==> config.mk <==
export PLATFORM = asap7
export DESIGN_NAME = horner_pass_sequencer
export DESIGN_NICKNAME = d
export VERILOG_FILES = /design/src/rtl/horner_pass_sequencer_pkg.sv /design/src/rtl/horner_coeff_bank.sv /design/src/rtl/horner_pass_sequencer.sv
export SDC_FILE = /design/constraint.sdc
export NUM_CORES = 1
export LEC_CHECK = 0
export ABC_AREA = 1
export CORE_AREA = 1 1 19.1 19.3
export CORNER = TC
export CTS_CLUSTER_SIZE = 14
export DETAILED_ROUTE_END_ITERATION = 16
export DIE_AREA = 0 0 20.1 20.3
export DONT_BUFFER_PORTS = 1
export MAX_ROUTING_LAYER = M5
export PLACE_DENSITY = 0.85
export SETUP_SLACK_MARGIN = 20.0
export SKIP_LAST_GASP = 1
export SYNTH_ARGS = -nofsm -noshare
export SYNTH_HDL_FRONTEND = slang
export SYNTH_SLANG_ARGS = --single-unit
==> constraint.sdc <==
# times in ps, capacitances in fF
create_clock -name clk -period 1490 [get_ports clk]
set_input_delay 149 -clock clk [delete_from_list [all_inputs] [get_ports clk]]
set_output_delay 149 -clock clk [all_outputs]
set_load 0.5 [all_outputs]
==> src/rtl/horner_pass_sequencer_pkg.sv <==
// Shared definitions for the Horner pass sequencer: FSM state encoding,
// coefficient-select width and order limits.
package horner_pass_sequencer_pkg;

    localparam int SEL_W     = 4;   // width of coeff_sel / cfg_addr
    localparam int FP_W_DEF  = 32;  // default smc_float word width
    localparam int ORDER_MAX = 15;  // largest order addressable by SEL_W bits

    typedef enum logic [2:0] {
        ST_IDLE  = 3'd0,
        ST_LOAD  = 3'd1,
        ST_ISSUE = 3'd2,
        ST_WAIT  = 3'd3,
        ST_DONE  = 3'd4
    } seq_state_e;

endpackage

==> src/rtl/horner_coeff_bank.sv <==
// Coefficient register file for the Horner sequencer.
// Optional feature macro: COEFF_BANK_SWAP_EN
//   undefined: single bank, writes accepted only while the sequencer is idle.
//   defined:   live + shadow banks; writes always land in the shadow bank and a
//              swap request exchanges the banks at the next safe point (idle or
//              load), so a sample in flight never sees a coefficient change.
module horner_coeff_bank
    import horner_pass_sequencer_pkg::*;
#(
    parameter int DEPTH = 5,
    parameter int FP_W  = FP_W_DEF
) (
    input  logic             clk,
    input  logic             rst,
`ifdef COEFF_BANK_SWAP_EN
    input  logic             swap_ok_i,
    input  logic             cfg_swap_i,
`else
    input  logic             busy_i,
`endif
    input  logic             cfg_we_i,
    input  logic [SEL_W-1:0] cfg_addr_i,
    input  logic [FP_W-1:0]  cfg_wdata_i,
    input  logic [SEL_W-1:0] rd_sel_i,
    output logic [FP_W-1:0]  rd_data_o,
    output logic             cfg_rdy_o
);

    // Live (datapath-visible) word of every entry, gathered for the read mux.
    logic [FP_W-1:0] live_w [DEPTH];

`ifdef COEFF_BANK_SWAP_EN
    logic swap_pend_q;
    logic swap_now;

    // A request made this cycle counts too, so an idle swap takes effect at once.
    assign swap_now  = (swap_pend_q | cfg_swap_i) & swap_ok_i;
    assign cfg_rdy_o = 1'b1;

    // Remember a swap request until the sequencer reaches a sample boundary.
    always_ff @(posedge clk or posedge rst) begin
        if (rst) begin
            swap_pend_q <= 1'b0;
        end else if (swap_now) begin
            swap_pend_q <= 1'b0;
        end else if (cfg_swap_i) begin
            swap_pend_q <= 1'b1;
        end
    end
`else
    assign cfg_rdy_o = ~busy_i;
`endif

    genvar gi;
    generate
        for (gi = 0; gi < DEPTH; gi++) begin : g_word
            logic wr_hit;
`ifdef COEFF_BANK_SWAP_EN
            logic [FP_W-1:0] live_q;
            logic [FP_W-1:0] shadow_q;
            logic [FP_W-1:0] shadow_w;

            assign wr_hit   = cfg_we_i && (cfg_addr_i == SEL_W'(gi));
            // A write in the same cycle as the swap is folded in first so it goes live.
            assign shadow_w = wr_hit ? cfg_wdata_i : shadow_q;

            // Shadow takes writes; on swap the two banks exchange contents.
            always_ff @(posedge clk or posedge rst) begin
                if (rst) begin
                    live_q   <= '0;
                    shadow_q <= '0;
                end else if (swap_now) begin
                    live_q   <= shadow_w;
                    shadow_q <= live_q;
                end else begin
                    shadow_q <= shadow_w;
                end
            end
`else
            logic [FP_W-1:0] live_q;

            assign wr_hit = cfg_we_i && !busy_i && (cfg_addr_i == SEL_W'(gi));

            // Single bank: capture the write only while no sample is in flight.
            always_ff @(posedge clk or posedge rst) begin
                if (rst) begin
                    live_q <= '0;
                end else if (wr_hit) begin
                    live_q <= cfg_wdata_i;
                end
            end
`endif
            assign live_w[gi] = live_q;
        end
    endgenerate

    // Combinational read of the registered bank; out-of-range selects read zero.
    always_comb begin
        rd_data_o = '0;
        for (int i = 0; i < DEPTH; i++) begin
            if (rd_sel_i == SEL_W'(i)) begin
                rd_data_o = live_w[i];
            end
        end
    end

endmodule

==> src/rtl/horner_pass_sequencer.sv <==
// Horner pass sequencer: drives the shared multiply/add/delay_sum loop so that
// one sample is evaluated as ORDER+1 multiply-add passes, highest coefficient
// first. One extra sample arriving while busy is parked in a pending slot.
// Optional feature macro: COEFF_BANK_SWAP_EN (adds cfg_swap and a shadow bank).
module horner_pass_sequencer
    import horner_pass_sequencer_pkg::*;
#(
    parameter int ORDER        = 4,
    parameter int FP_W         = FP_W_DEF,
    parameter int WAIT_TIMEOUT = 64
) (
    input  logic             clk,
    input  logic             GlobalReset,
    input  logic             sample_vld,
    input  logic [FP_W-1:0]  sample_i,
    input  logic             loop_rdy,
    output logic [FP_W-1:0]  x_o,
    output logic             pass_vld,
    output logic [SEL_W-1:0] coeff_sel,
    output logic [FP_W-1:0]  coeff_o,
    output logic             sum_rst,
    output logic             sum_en,
    output logic             srdyo,
    output logic             busy,
    output logic             overrun,
    output logic             timeout_err,
    input  logic             cfg_we,
    input  logic [SEL_W-1:0] cfg_addr,
    input  logic [FP_W-1:0]  cfg_wdata,
`ifdef COEFF_BANK_SWAP_EN
    input  logic             cfg_swap,
`endif
    output logic             cfg_rdy
);

    localparam int                     TMR_W     = $clog2(WAIT_TIMEOUT + 1);
    localparam logic [SEL_W-1:0]       ORDER_SEL = SEL_W'(ORDER);
    localparam logic [TMR_W-1:0]       TMR_LAST  = TMR_W'(WAIT_TIMEOUT - 1);

    seq_state_e       state_q, state_d;
    logic [SEL_W-1:0] idx_q, idx_d;
    logic [TMR_W-1:0] timer_q, timer_d;
    logic [FP_W-1:0]  x_q, x_d;
    logic [FP_W-1:0]  pend_data_q, pend_data_d;
    logic             pend_full_q, pend_full_d;
    logic             overrun_q, overrun_d;
    logic             timeout_q, timeout_d;
    logic             consume;
    logic             abort;
    logic             bank_rdy;

    // State, counters, held sample, pending slot and sticky flags.
    always_ff @(posedge clk or posedge GlobalReset) begin
        if (GlobalReset) begin
            state_q     <= ST_IDLE;
            idx_q       <= '0;
            timer_q     <= '0;
            x_q         <= '0;
            pend_data_q <= '0;
            pend_full_q <= 1'b0;
            overrun_q   <= 1'b0;
            timeout_q   <= 1'b0;
        end else begin
            state_q     <= state_d;
            idx_q       <= idx_d;
            timer_q     <= timer_d;
            x_q         <= x_d;
            pend_data_q <= pend_data_d;
            pend_full_q <= pend_full_d;
            overrun_q   <= overrun_d;
            timeout_q   <= timeout_d;
        end
    end

    // Next-state logic: pass sequencing, timeout abort and pending-slot bookkeeping.
    always_comb begin
        state_d     = state_q;
        idx_d       = idx_q;
        timer_d     = timer_q;
        x_d         = x_q;
        pend_data_d = pend_data_q;
        pend_full_d = pend_full_q;
        overrun_d   = overrun_q;
        timeout_d   = timeout_q;
        consume     = 1'b0;
        abort       = 1'b0;

        case (state_q)
            ST_IDLE: begin
                // A parked sample is older than anything arriving now.
                if (pend_full_q) begin
                    state_d = ST_LOAD;
                    x_d     = pend_data_q;
                    consume = 1'b1;
                end else if (sample_vld) begin
                    state_d = ST_LOAD;
                    x_d     = sample_i;
                end
            end
            ST_LOAD: begin
                idx_d   = ORDER_SEL;
                state_d = ST_ISSUE;
            end
            ST_ISSUE: begin
                timer_d = '0;
                state_d = ST_WAIT;
            end
            ST_WAIT: begin
                if (loop_rdy) begin
                    if (idx_q == '0) begin
                        state_d = ST_DONE;
                    end else begin
                        idx_d   = idx_q - SEL_W'(1);
                        state_d = ST_ISSUE;
                    end
                end else if (timer_q == TMR_LAST) begin
                    timeout_d = 1'b1;
                    abort     = 1'b1;
                    state_d   = ST_IDLE;
                end else begin
                    timer_d = timer_q + TMR_W'(1);
                end
            end
            ST_DONE: begin
                if (pend_full_q) begin
                    state_d = ST_LOAD;
                    x_d     = pend_data_q;
                    consume = 1'b1;
                end else begin
                    state_d = ST_IDLE;
                end
            end
            default: begin
                state_d = ST_IDLE;
            end
        endcase

        // Samples not taken straight from IDLE go to the slot; a slot freed this
        // cycle can take the new one, otherwise the newest sample is lost.
        if (sample_vld && !(state_q == ST_IDLE && !pend_full_q)) begin
            if (!pend_full_q || consume) begin
                pend_data_d = sample_i;
                pend_full_d = 1'b1;
            end else begin
                overrun_d = 1'b1;
            end
        end else if (consume) begin
            pend_full_d = 1'b0;
        end
    end

    horner_coeff_bank #(
        .DEPTH (ORDER + 1),
        .FP_W  (FP_W)
    ) u_bank (
        .clk         (clk),
        .rst         (GlobalReset),
`ifdef COEFF_BANK_SWAP_EN
        .swap_ok_i   ((state_q == ST_IDLE) || (state_q == ST_LOAD)),
        .cfg_swap_i  (cfg_swap),
`else
        .busy_i      (state_q != ST_IDLE),
`endif
        .cfg_we_i    (cfg_we),
        .cfg_addr_i  (cfg_addr),
        .cfg_wdata_i (cfg_wdata),
        .rd_sel_i    (coeff_sel),
        .rd_data_o   (coeff_o),
        .cfg_rdy_o   (bank_rdy)
    );

    assign x_o         = x_q;
    assign pass_vld    = (state_q == ST_ISSUE);
    assign coeff_sel   = ((state_q == ST_ISSUE) || (state_q == ST_WAIT)) ? idx_q : '0;
    assign sum_rst     = (state_q == ST_LOAD) || abort;
    assign sum_en      = (state_q == ST_WAIT) && loop_rdy;
    assign srdyo       = (state_q == ST_DONE);
    assign busy        = (state_q != ST_IDLE);
    assign overrun     = overrun_q;
    assign timeout_err = timeout_q;
    // Held low while reset is asserted so every output reads zero during reset.
    assign cfg_rdy     = bank_rdy & ~GlobalReset;

endmodule

==> key figures, run 1 <==
Clock tree
  • Clk buf depth: 3
  • Worst skew pair latency: 102 ps
  • Worst-path clk slew: 15 ps
  • Post-CTS Hold Fix Bufs: 0
  • Clk root buf: BUFx4
  • Inserted Clock Buffers: 29
  • Post_cts resized: 0
  • Clock Sinks: 241
  • H-Tree Depth: 1
  • TritonCTS clock tree: done
  • Setup bufs post-CTS: 0

Critical path
  • Critical path arrival: 600 ps
  • Crit-path max FO: 56
  • Worst-path cell chain: INVx4, NOR2x1, OA21x2, NOR2x2, AOI22x1, NAND3x2
  • Crit end category: primary output
  • Reg2reg path depth: 8
  • Critical path class: flop to primary output
  • Crit path required time: 1341 ps
  • Worst Setup Start Kind: flop
  • Worst path slowest cell: OA21x2
  • Largest stage delay on the critical path: 127 ps
  • R2R setup slack: 893 ps

Routing
  • Routed WL: 3960 um
  • Vias: 12800
  • DR iter-0 viols: 403
  • Antenna viol nets, final: 0
  • DRC: 0
  • Post-DR wirelength/cell: 2.29 um
  • DR vias/cell: 7.42
  • Drt pass-1 iters: 4

Synth
  • Syn. warnings: 1
  • Yosys top cell area share: 48.0%
  • Share of synthesized flip-flops with an asynchronous set or reset: 100%
  • Area of the mapped netlist: 190 um2
  • Dominant cell type by area after synthesis: DFFASRHQNx1
  • Synth unique cells: 29
  • Syn_area_per_cell: 0.137 um2
  • Synth Flop Type: DFFASRHQNx1
  • Mapped Cells: 1385
  • Largest cells by area after synthesis: DFFASRHQNx1 48%, AO21x1 9.6%, NAND2x1 9.4%
  • Post-synthesis sequential area ratio: 48.0%
  • Synth Register Bits: 241

STA
  • Final Max Slew Viols: 0
  • Fin Clk Skew: 7.35 ps
  • RSZ-0062 raised after global routing: no
  • F_max: 1330 MHz
  • Final Setup Violations: 0
  • Hold WS: 49.4 ps
  • Final worst path period share: 50.3%
  • Final hold vios: 0
  • Slew @ Worst Pin: 280 ps
  • Rel. slew slack: 12.6%
  • Sum Neg Setup Slack: 0 ps
  • Setup ws final: 741 ps
  • Crit path time final: 749 ps

Finish
  • Final Instance Area: 206 um2
  • Layout Nets: 1651
  • Share of cells above drive strength 1: 9.48%
  • ANT cells: 0
  • Most frequent cells in the layout: 241 x DFFASRHQNx1, 241 x TIEHIx1, 210 x AO21x1, 204 x NAND2x1, 163 x INVx1
  • Layout area overhead: 7.94%

Placement
  • RD Place Congestion: 0.594
  • Placed instance area: 199 um2
  • Pre-CTS setup slack: 862 ps
  • Buffers on Ports: 0
  • Final HPWL DP: 2500 um

Die
  • Die area: 408 um2
  • Chip Height: 20.3 um
  • Std-Cell Rows: 67
  • Core Box Area: 326 um2
  • IO Count: 149
  • Initial core utilization: 58.4%
  • Chip Width: 20.1 um

Global routing
  • Vias in the first global route: 11600
  • GR Util All Layers: 15.1%
  • First-pass GRT wire length: 6150 um
  • Pin count of the biggest net entering global routing: 94
  • Grt ovf: 0

Worst hold path
  • Hold depth: 1
  • Min-delay worst type: input port to flop

Power and ir drop
  • Pleak: 133 nW
  • PwrDens: 4580 nW/um2
  • Worst vdd ir: 1.44 mV
  • Final Power: 0.942 mW

Outcome
  • Status: finished, final reports clean

Job
  • Max-Cap Viols: 0
[cells by family (layout without fill, tap and decap cells)]
kind of cell	count (synthesis)	in the layout	synth area share, %
flops	241	241	48.0
buf+inv	261	228	7.84
compound gates	340	340	17.6
xor+xnor	4	4	0.337
other cells	1	241	0.0230
simple gates	538	538	26.2
[final timing paths]
kind,startpoint,to
setup / recovery,state_q[2],coeff_o[30]
hold / removal,sample_i[21],pend_data_q[21]
setup reg to reg,state_q[0],u_bank.g_word[2].live_q[19]
hold reg to reg,u_bank.g_word[4].live_q[19],u_bank.g_word[4].live_q[19]
max in group asynchronous,GlobalReset,u_bank.g_word[1].live_q[31]
min in group asynchronous,GlobalReset,x_o[28]
[Yosys cell counts (6+ instances only)]
cell         number
DFFASRHQNx1     241
AO21x1          210
NAND2x1         204
INVx1           164
OR3x1           156
NOR2x1          113
BUFx2            58
OA21x2           58
OAI21x1          39
AOI22x1          29
BUFx3            24
AND3x1           21
NAND3x1          17
AND2x2            7
NOR2x2            7
INVx2             6
NAND2x2           6
[critical path, delay by kind of cell (launching register included)]
family / cells / cell delay (ps)
flip-flops: 1 / 84
buffers and inverters: 1 / 18
AND/OR/NAND/NOR: 3 / 194
AO/OA/AOI/OAI: 2 / 178
[per-layer routing]
metal	global-route usage [%]	wire, um	up-vias
M1	-	-	4617
M2	26.8	1240	7017
M3	23.9	1970	1058
M4	3.71	633	118
M5	2.22	120	0
M6	-	0	0
M7	-	0	-
[area by class of cell]
cell class,count,area (um2)
Timing Repair Buffer,11,0.962
Sequential cell,241,91.4
Tap cell,134,3.91
Fill cell,1636,121
Clock inverter,1,0.102
Clock buffer,44,6.85
Multi-Input combinational cell,882,84.1
Tie cell,241,10.5
Inverter,172,7.73
[where the power goes]
part	total [mW]	internal (mW)	switching, mW
sequential	0.377	0.316	0.0605
clock	0.154	0.0867	0.0668
combinational	0.412	0.187	0.224
[flip-flops by register name, summed over array words and instances (netlist names)]
signal / cells
pend_data_q: 32
pend_full_q: 1
timeout_err: 1
x_o: 32
overrun: 1
state_q: 3
idx_q: 4
u_bank.g_word.live_q: 160
timer_q: 7
[metrics by stage]
step	utilization [%]	std cells
6_report	63.0	1726
3_3_place_gp	60.9	1681
4_1_cts	63.0	1726
2_1_floorplan	-	1625
3_5_place_dp	60.9	1681
5_1_grt	63.0	1726
No activity file was read; power rests on OpenSTA's default activity.
==> run 2, diff against run 1 <==
CORE_AREA = 1 1 19.3 19.5   (was 1 1 19.1 19.3)
DIE_AREA = 0 0 20.3 20.5   (was 0 0 20.1 20.3)
PLACE_DENSITY = 0.86   (was 0.85)
clock period = 610 ps   (was 1490 ps; I/O delays follow)
==> run 2 against run 1 <==
- clock-buffer cell count increased by 7
- core utilization is 4.4 points higher
- combinational power grew to 2.7 times the previous value
==> key figures, run 2 (same netlist as run 1, synthesis figures left out) <==
Die
  • Chip Height: 20.5 um (+0.99%)
  • IO Count: 149 (unchanged)
  • Initial core utilization: 56.8% (-1.5 points)
  • Chip Width: 20.3 um (+1.0%)
  • Core Box Area: 335 um2 (+2.7%)
  • Std-Cell Rows: 68 (+1.5%)
  • Die area: 416 um2 (+2.0%)

Finish
  • Share of cells above drive strength 1: 22.3% (+13 points)
  • Largest register FFs: 160 (unchanged)
  • Util after Layout: 67.4% (+4.4 points)
  • Biggest register: u_bank.g_word.live_q
  • Most frequent cells in the layout: 255 x BUFx2, 241 x DFFASRHQNx1, 241 x TIEHIx1, 210 x AO21x1, 204 x NAND2x1
  • Layout Nets: 1905 (+15%)
  • Commonest non-fill, non-tap cell in the layout: BUFx2
  • ANT cells: 0 (unchanged)
  • Fillcell total: 1452 (-11%)
  • Layout area overhead: 18.5%

Clock tree
  • TritonCTS clock tree: done
  • Clk root buf: BUFx4
  • Worst-path clk slew: 16 ps (about the same)
  • Clock Sinks: 241 (unchanged)
  • Inserted Clock Buffers: 29 (unchanged)
  • H-Tree Depth: 1 (unchanged)
  • Clk buf depth: 3 (unchanged)
  • Setup bufs post-CTS: 0 (unchanged)
  • Worst skew pair latency: 103 ps (about the same)

Worst hold path
  • Min-delay worst type: input port to async pin

Power and ir drop
  • Pleak: 156 nW (+17%)
  • PwrDens: 10900 nW/um2 (+140%)
  • Final Power: 2.45 mW (+160%)
  • Worst vdd ir: 4.89 mV (+240%)

Routing
  • DR vias/cell: 7.10 (-4.4%)
  • Antenna viol nets, final: 0 (unchanged)
  • Drt pass-1 iters: 4 (unchanged)
  • Routed WL: 4280 um (+8.3%)
  • Wire length on M2: 1250 um (+1.2%)
  • DR WL M3: 2220 um (+13%)
  • DR iter-0 viols: 413 (+2.5%)
  • Post-DR wirelength/cell: 2.15 um (-6.1%)
  • WL M4: 709 um (+12%)
  • Vias: 14100 (+10%)
  • DRC: 0 (unchanged)

STA
  • Final worst path period share: 90.9%
  • Rel. slew slack: 17.1% (+4.5 points)
  • RSZ-0062 raised after global routing: no
  • F_max: 1800 MHz
  • Crit path time final: 555 ps
  • Final Setup Violations: 0 (unchanged)
  • Sum Neg Setup Slack: 0 ps (unchanged)
  • Final Max Slew Viols: 0 (unchanged)
  • Fin Clk Skew: 7.94 ps (+0.586 ps)
  • Slew @ Worst Pin: 265 ps (-14.5 ps)
  • Final hold vios: 0 (unchanged)

Critical path
  • Worst path slowest cell: NOR2x2
  • Largest stage delay on the critical path: 86 ps (-41 ps)
  • Worst Setup Start Kind: flop
  • Top delay family on crit path: compound AO/OA/AOI/OAI gates
  • Critical path class: flop to primary output
  • Crit end category: primary output
  • Reg-to-Reg End: u_bank.g_word[4].live_q[13]
  • Crit path required time: 549 ps (-792 ps)
  • Worst-path cell chain: INVx4, NOR2x1, BUFx3, OA21x2, NOR2x2, AOI22x1, NAND3x2
  • Worst Path Buf+Inv: 2 (+1)
  • Reg2reg path depth: 10 (+2)
  • R2R setup slack: 160 ps (-733 ps)
  • Critical path arrival: 494 ps (-107 ps)
  • Reg-to-Reg Start: state_q[0]
  • Crit-path max FO: 29 (-48%)

Placement
  • RD Place Congestion: 0.613 (+3.0%)
  • Buffers on Ports: 0 (unchanged)
  • Final HPWL DP: 2570 um (+2.6%)

Global routing
  • First-pass GRT wire length: 6740 um (+9.7%)
  • Vias in the first global route: 13200 (+14%)
  • Grt ovf: 0 (unchanged)
  • GR Util All Layers: 16.2% (+1.1 points)
  • Pin count of the biggest net entering global routing: 92 (-2.1%)

Job
  • Max-Cap Viols: 0 (unchanged)

Outcome
  • Status: finished, final reports clean
==> run 2: changes by cell type in the layout (fill, tap and decap cells not counted), sizes merged <==
cell,before,now
BUF,55,316
INV,173,174
==> run 2: stage by stage <==
step	hold slack (ps)	setup slack [ps]	area, um2	instances
6_report	2.82	55.4	226	1990
5_1_grt	0.0101	39.0	226	1990
4_1_cts	0.579	59.2	225	1983
3_5_place_dp	56.8	170	199	1689
3_3_place_gp	56.3	178	199	1689
2_1_floorplan	53.8	62.7	201	1625
==> run 2: power by group <==
group	total (mW)	internal (mW)	switching [mW]
Combinational	1.11	0.528	0.585
Clock	0.420	0.249	0.171
Sequential	0.922	0.772	0.150
Total	2.45	1.55	0.906
==> run 2: worst max-delay path by stage <==
stage,start,to,cells after the start
2_1_floorplan,GlobalReset,cfg_rdy,2
3_3_place_gp,state_q[2],coeff_o[30],7
5_1_grt,state_q[2],coeff_o[9],7
3_5_place_dp,state_q[2],coeff_o[9],7
6_report,state_q[2],coeff_o[9],7
4_1_cts,state_q[2],coeff_o[9],7
==> run 2: layer usage <==
metal  global-route usage (%)  up-vias  part of all wire, %
M7                          -        -                    0
M6                          -        0                    0
M5                       1.87        0                  2.4
M4                       3.76      126                   17
M3                       27.4     1325                   52
M2                       27.3     7538                   29
M1                          -     5134                    -
==> run 2: area by class of cell <==
cell class / instances / area, um2 / area share, %
Clock buffer: 51 / 8.03 / 3.56
Clock inverter: 2 / 0.146 / 0.0646
Inverter: 172 / 7.76 / 3.44
Multi-Input combinational cell: 882 / 84.1 / 37.2
Sequential cell: 241 / 91.4 / 40.5
Tap cell: 136 / 3.97 / 1.76
Tie cell: 241 / 10.5 / 4.67
Timing Repair Buffer: 265 / 19.8 / 8.79
==> run 2: what timing repair did <==
action / in CTS / in global routing
endpoints found under the setup margin: 0 / 0
hold buffers: 241 / 7
hold endpoints to repair: 299 / 7
==> run 2: worst min-delay path, cell delays in order <==
cell and delay (ps):
BUFx2 15, BUFx2 21, INVx6 10, BUFx6f 30
==> run 3, diff against run 2 <==
BUFFER_PORTS_ARGS = -buffer_cell BUFx2_ASAP7_75t_R   (was not set)
CORE_AREA = 1 1 19.9 20.1   (was 1 1 19.3 19.5)
DIE_AREA = 0 0 20.9 21.1   (was 0 0 20.3 20.5)
DONT_BUFFER_PORTS = not set   (was 1)
==> run 3 against run 2 <==
- clock power down 8.8%
- sequential power about the same
- hold slack better by 1.4 ps
- clock-buffer cell count fell by 8
- setup slack worse by 13 ps
- cell count grew 1.6%
- critical endpoint is now coeff_o[17]
- via count rose by 1.4%
- highest routed layer unchanged
- non-clock buffer count up 32
- sequential cell count unchanged
- the run now ends with max-slew violations unresolved
- critical path depth grew 1
- first-iteration DRC count down 4.1%
==> key figures, run 3 (same netlist as run 1, synthesis figures left out) <==
STA
  • Slew @ Worst Pin: 413 ps (+148 ps)
  • Final Max Slew Viols: 73 (+73)
  • Setup ws final: 42.6 ps (-12.8 ps)
  • Sum Neg Setup Slack: 0 ps (unchanged)
  • RSZ-0062 raised after global routing: no
  • Crit path time final: 567 ps (+12.8 ps)
  • Final worst path period share: 93.0% (+2.1 points)
  • Final hold vios: 0 (unchanged)
  • Rel. slew slack: -29.2% (-46 points)
  • F_max: 1760 MHz (-2.3%)
  • Final Setup Violations: 0 (unchanged)
  • Fin Clk Skew: 6.72 ps (-1.22 ps)

Critical path
  • Critical path arrival: 506 ps (+13 ps)
  • Crit end category: primary output
  • R2R setup slack: 208 ps (+49 ps)
  • Crit path capture: coeff_o[17]
  • Worst Setup Start Kind: flop
  • Worst-path cell chain: INVx4, NOR2x1, BUFx3, OA21x2, NOR2x2, AOI22x1, NAND3x1, BUFx2
  • Crit-path max FO: 32 (+10%)
  • Reg2reg path depth: 6 (-4)
  • Reg-to-Reg Start: state_q[0]
  • Worst path slowest cell: DFFASRHQNx1
  • Largest stage delay on the critical path: 84 ps (about the same)
  • Crit path required time: 549 ps (about the same)
  • Reg-to-Reg End: x_o[15]
  • Critical path class: flop to primary output
  • Worst Setup SP: state_q[2]

Finish
  • Util after Layout: 63.8% (-3.6 points)
  • Fillcell total: 1668 (+15%)
  • Commonest non-fill, non-tap cell in the layout: BUFx2
  • Most frequent cells in the layout: 281 x BUFx2, 241 x DFFASRHQNx1, 241 x TIEHIx1, 210 x AO21x1, 204 x NAND2x1
  • ANT cells: 0 (unchanged)
  • Biggest register: u_bank.g_word.live_q
  • Layout Nets: 1937 (+1.7%)
  • Final non-filler cell total: 2021 (+1.6%)
  • Largest register FFs: 160 (unchanged)
  • Layout area overhead: 19.3%
  • Share of cells above drive strength 1: 23.4% (+1.1 points)

Global routing
  • Grt ovf: 0 (unchanged)
  • First-pass GRT wire length: 6740 um (-0.10%)
  • GR Util All Layers: 15.0% (-1.2 points)
  • Pin count of the biggest net entering global routing: 178 (+93%)
  • Vias in the first global route: 12900 (-2.3%)

Routing
  • Routed WL: 4330 um (+1.1%)
  • DR WL M3: 2190 um (-1.5%)
  • Drt pass-1 iters: 4 (unchanged)
  • DRC: 0 (unchanged)
  • WL M4: 698 um (-1.6%)
  • DR vias/cell: 7.08 (-0.20%)
  • Antenna viol nets, final: 0 (unchanged)
  • Top Layer Used: M5
  • Vias: 14300 (+1.4%)
  • DR iter-0 viols: 396 (-4.1%)
  • Wire length on M2: 1340 um (+7.3%)
  • Post-DR wirelength/cell: 2.14 um (-0.50%)

Die
  • Std-Cell Rows: 70 (+2.9%)
  • Initial core utilization: 53.5% (-3.4 points)
  • Die area: 441 um2 (+6.0%)
  • Core Box Area: 356 um2 (+6.3%)
  • Chip Height: 21.1 um (+2.9%)
  • IO Count: 149 (unchanged)
  • Chip Width: 20.9 um (+3.0%)

Placement
  • Placed insts: 1841 (+9.0%)
  • RD Place Congestion: 0.626 (+2.1%)
  • Pre-CTS setup slack: 141 ps (-29.2 ps)
  • Final HPWL DP: 2630 um (+2.6%)
  • Buffers on Ports: 148 (+148)

Clock tree
  • Clock Sinks: 241 (unchanged)
  • Worst-path clk slew: 17 ps (about the same)
  • Clk buf depth: 3 (unchanged)
  • Inserted Clock Buffers: 29 (unchanged)
  • H-Tree Depth: 1 (unchanged)
  • Post_cts resized: 0
  • Clk root buf: BUFx4
  • TritonCTS clock tree: done
  • Worst skew pair latency: 101 ps (-2 ps)

Power and ir drop
  • Worst vdd ir: 3.45 mV (-30%)
  • Final Power: 2.46 mW (+0.41%)
  • PwrDens: 10800 nW/um2 (-0.25%)
  • Pleak: 155 nW (-0.34%)

Outcome
  • Status: complete, but fails checks
  • Failing checks: max-slew violations

Job
  • Max-Cap Viols: 0 (unchanged)

Worst hold path
  • Min-delay worst type: input port to flop
run 3: cell types whose count changed in the layout (fill, tap and decap cells not counted), sizes merged:
cell and change:
BUF +24, INV +3
run 3: how the worst min path moves through the flow:
stage,from,end,slack (ps),cells past startpoint
floorplan,timeout_err,timeout_err,54,1
global placement,u_bank.g_word[4].live_q[9],u_bank.g_word[4].live_q[9],56,1
detailed placement,u_bank.g_word[4].live_q[15],u_bank.g_word[4].live_q[15],57,1
CTS,sample_i[29],pend_data_q[29],0.01,3
global route,cfg_wdata[5],u_bank.g_word[1].live_q[5],0.08,3
finish,cfg_wdata[5],u_bank.g_word[4].live_q[5],4,4
run 3: cell type report:
class | instances | area [um2] | share of cell area (%)
repair buffers | 297 | 22.2 | 9.77
inverters | 172 | 7.76 | 3.41
flip-flops and latches | 241 | 91.4 | 40.2
clock buffers | 43 | 6.85 | 3.02
tie cells | 241 | 10.5 | 4.64
clock inverters | 5 | 0.365 | 0.160
well taps | 140 | 4.08 | 1.80
multi-input cells | 882 | 84.1 | 37.0
run 3: timing repair:
| item | CTS | global route |
|---|---|---|
| hold buffers | 104 | 24 |
| endpoints found under the hold margin | 176 | 42 |
| setup endpoints to repair | 0 | 15 |
| setup buffers | 0 | 4 |
run 3: worst max-delay path, delay by kind of cell, from the launching register on:
family / cells / cell delay, ps
AO/OA/AOI/OAI: 2 / 116
buffers and inverters: 3 / 78
flip-flops: 1 / 84
AND/OR/NAND/NOR: 3 / 112
run 3: report_power, final:
part	switching [mW]	total, mW	leakage, nW	internal [mW]
Clock	0.168	0.383	9.58	0.215
Combinational	0.594	1.16	100	0.564
Sequential	0.152	0.924	45.8	0.772
run 3: metrics by stage:
stage | hold WS, ps | cell area [um2]
CTS | 0.0129 | 225
global placement | 56.5 | 210
floorplan | 53.8 | 201
detailed placement | 56.7 | 210
finish | 4.20 | 227
global route | 0.0801 | 227
run 3: layer usage:
layer | vias to the layer above | track usage [%]
M1 | 5192 | -
M2 | 7626 | 28.0
M3 | 1353 | 23.9
M4 | 143 | 2.55
M5 | 0 | 1.88
M6 | 0 | -
M7 | - | -
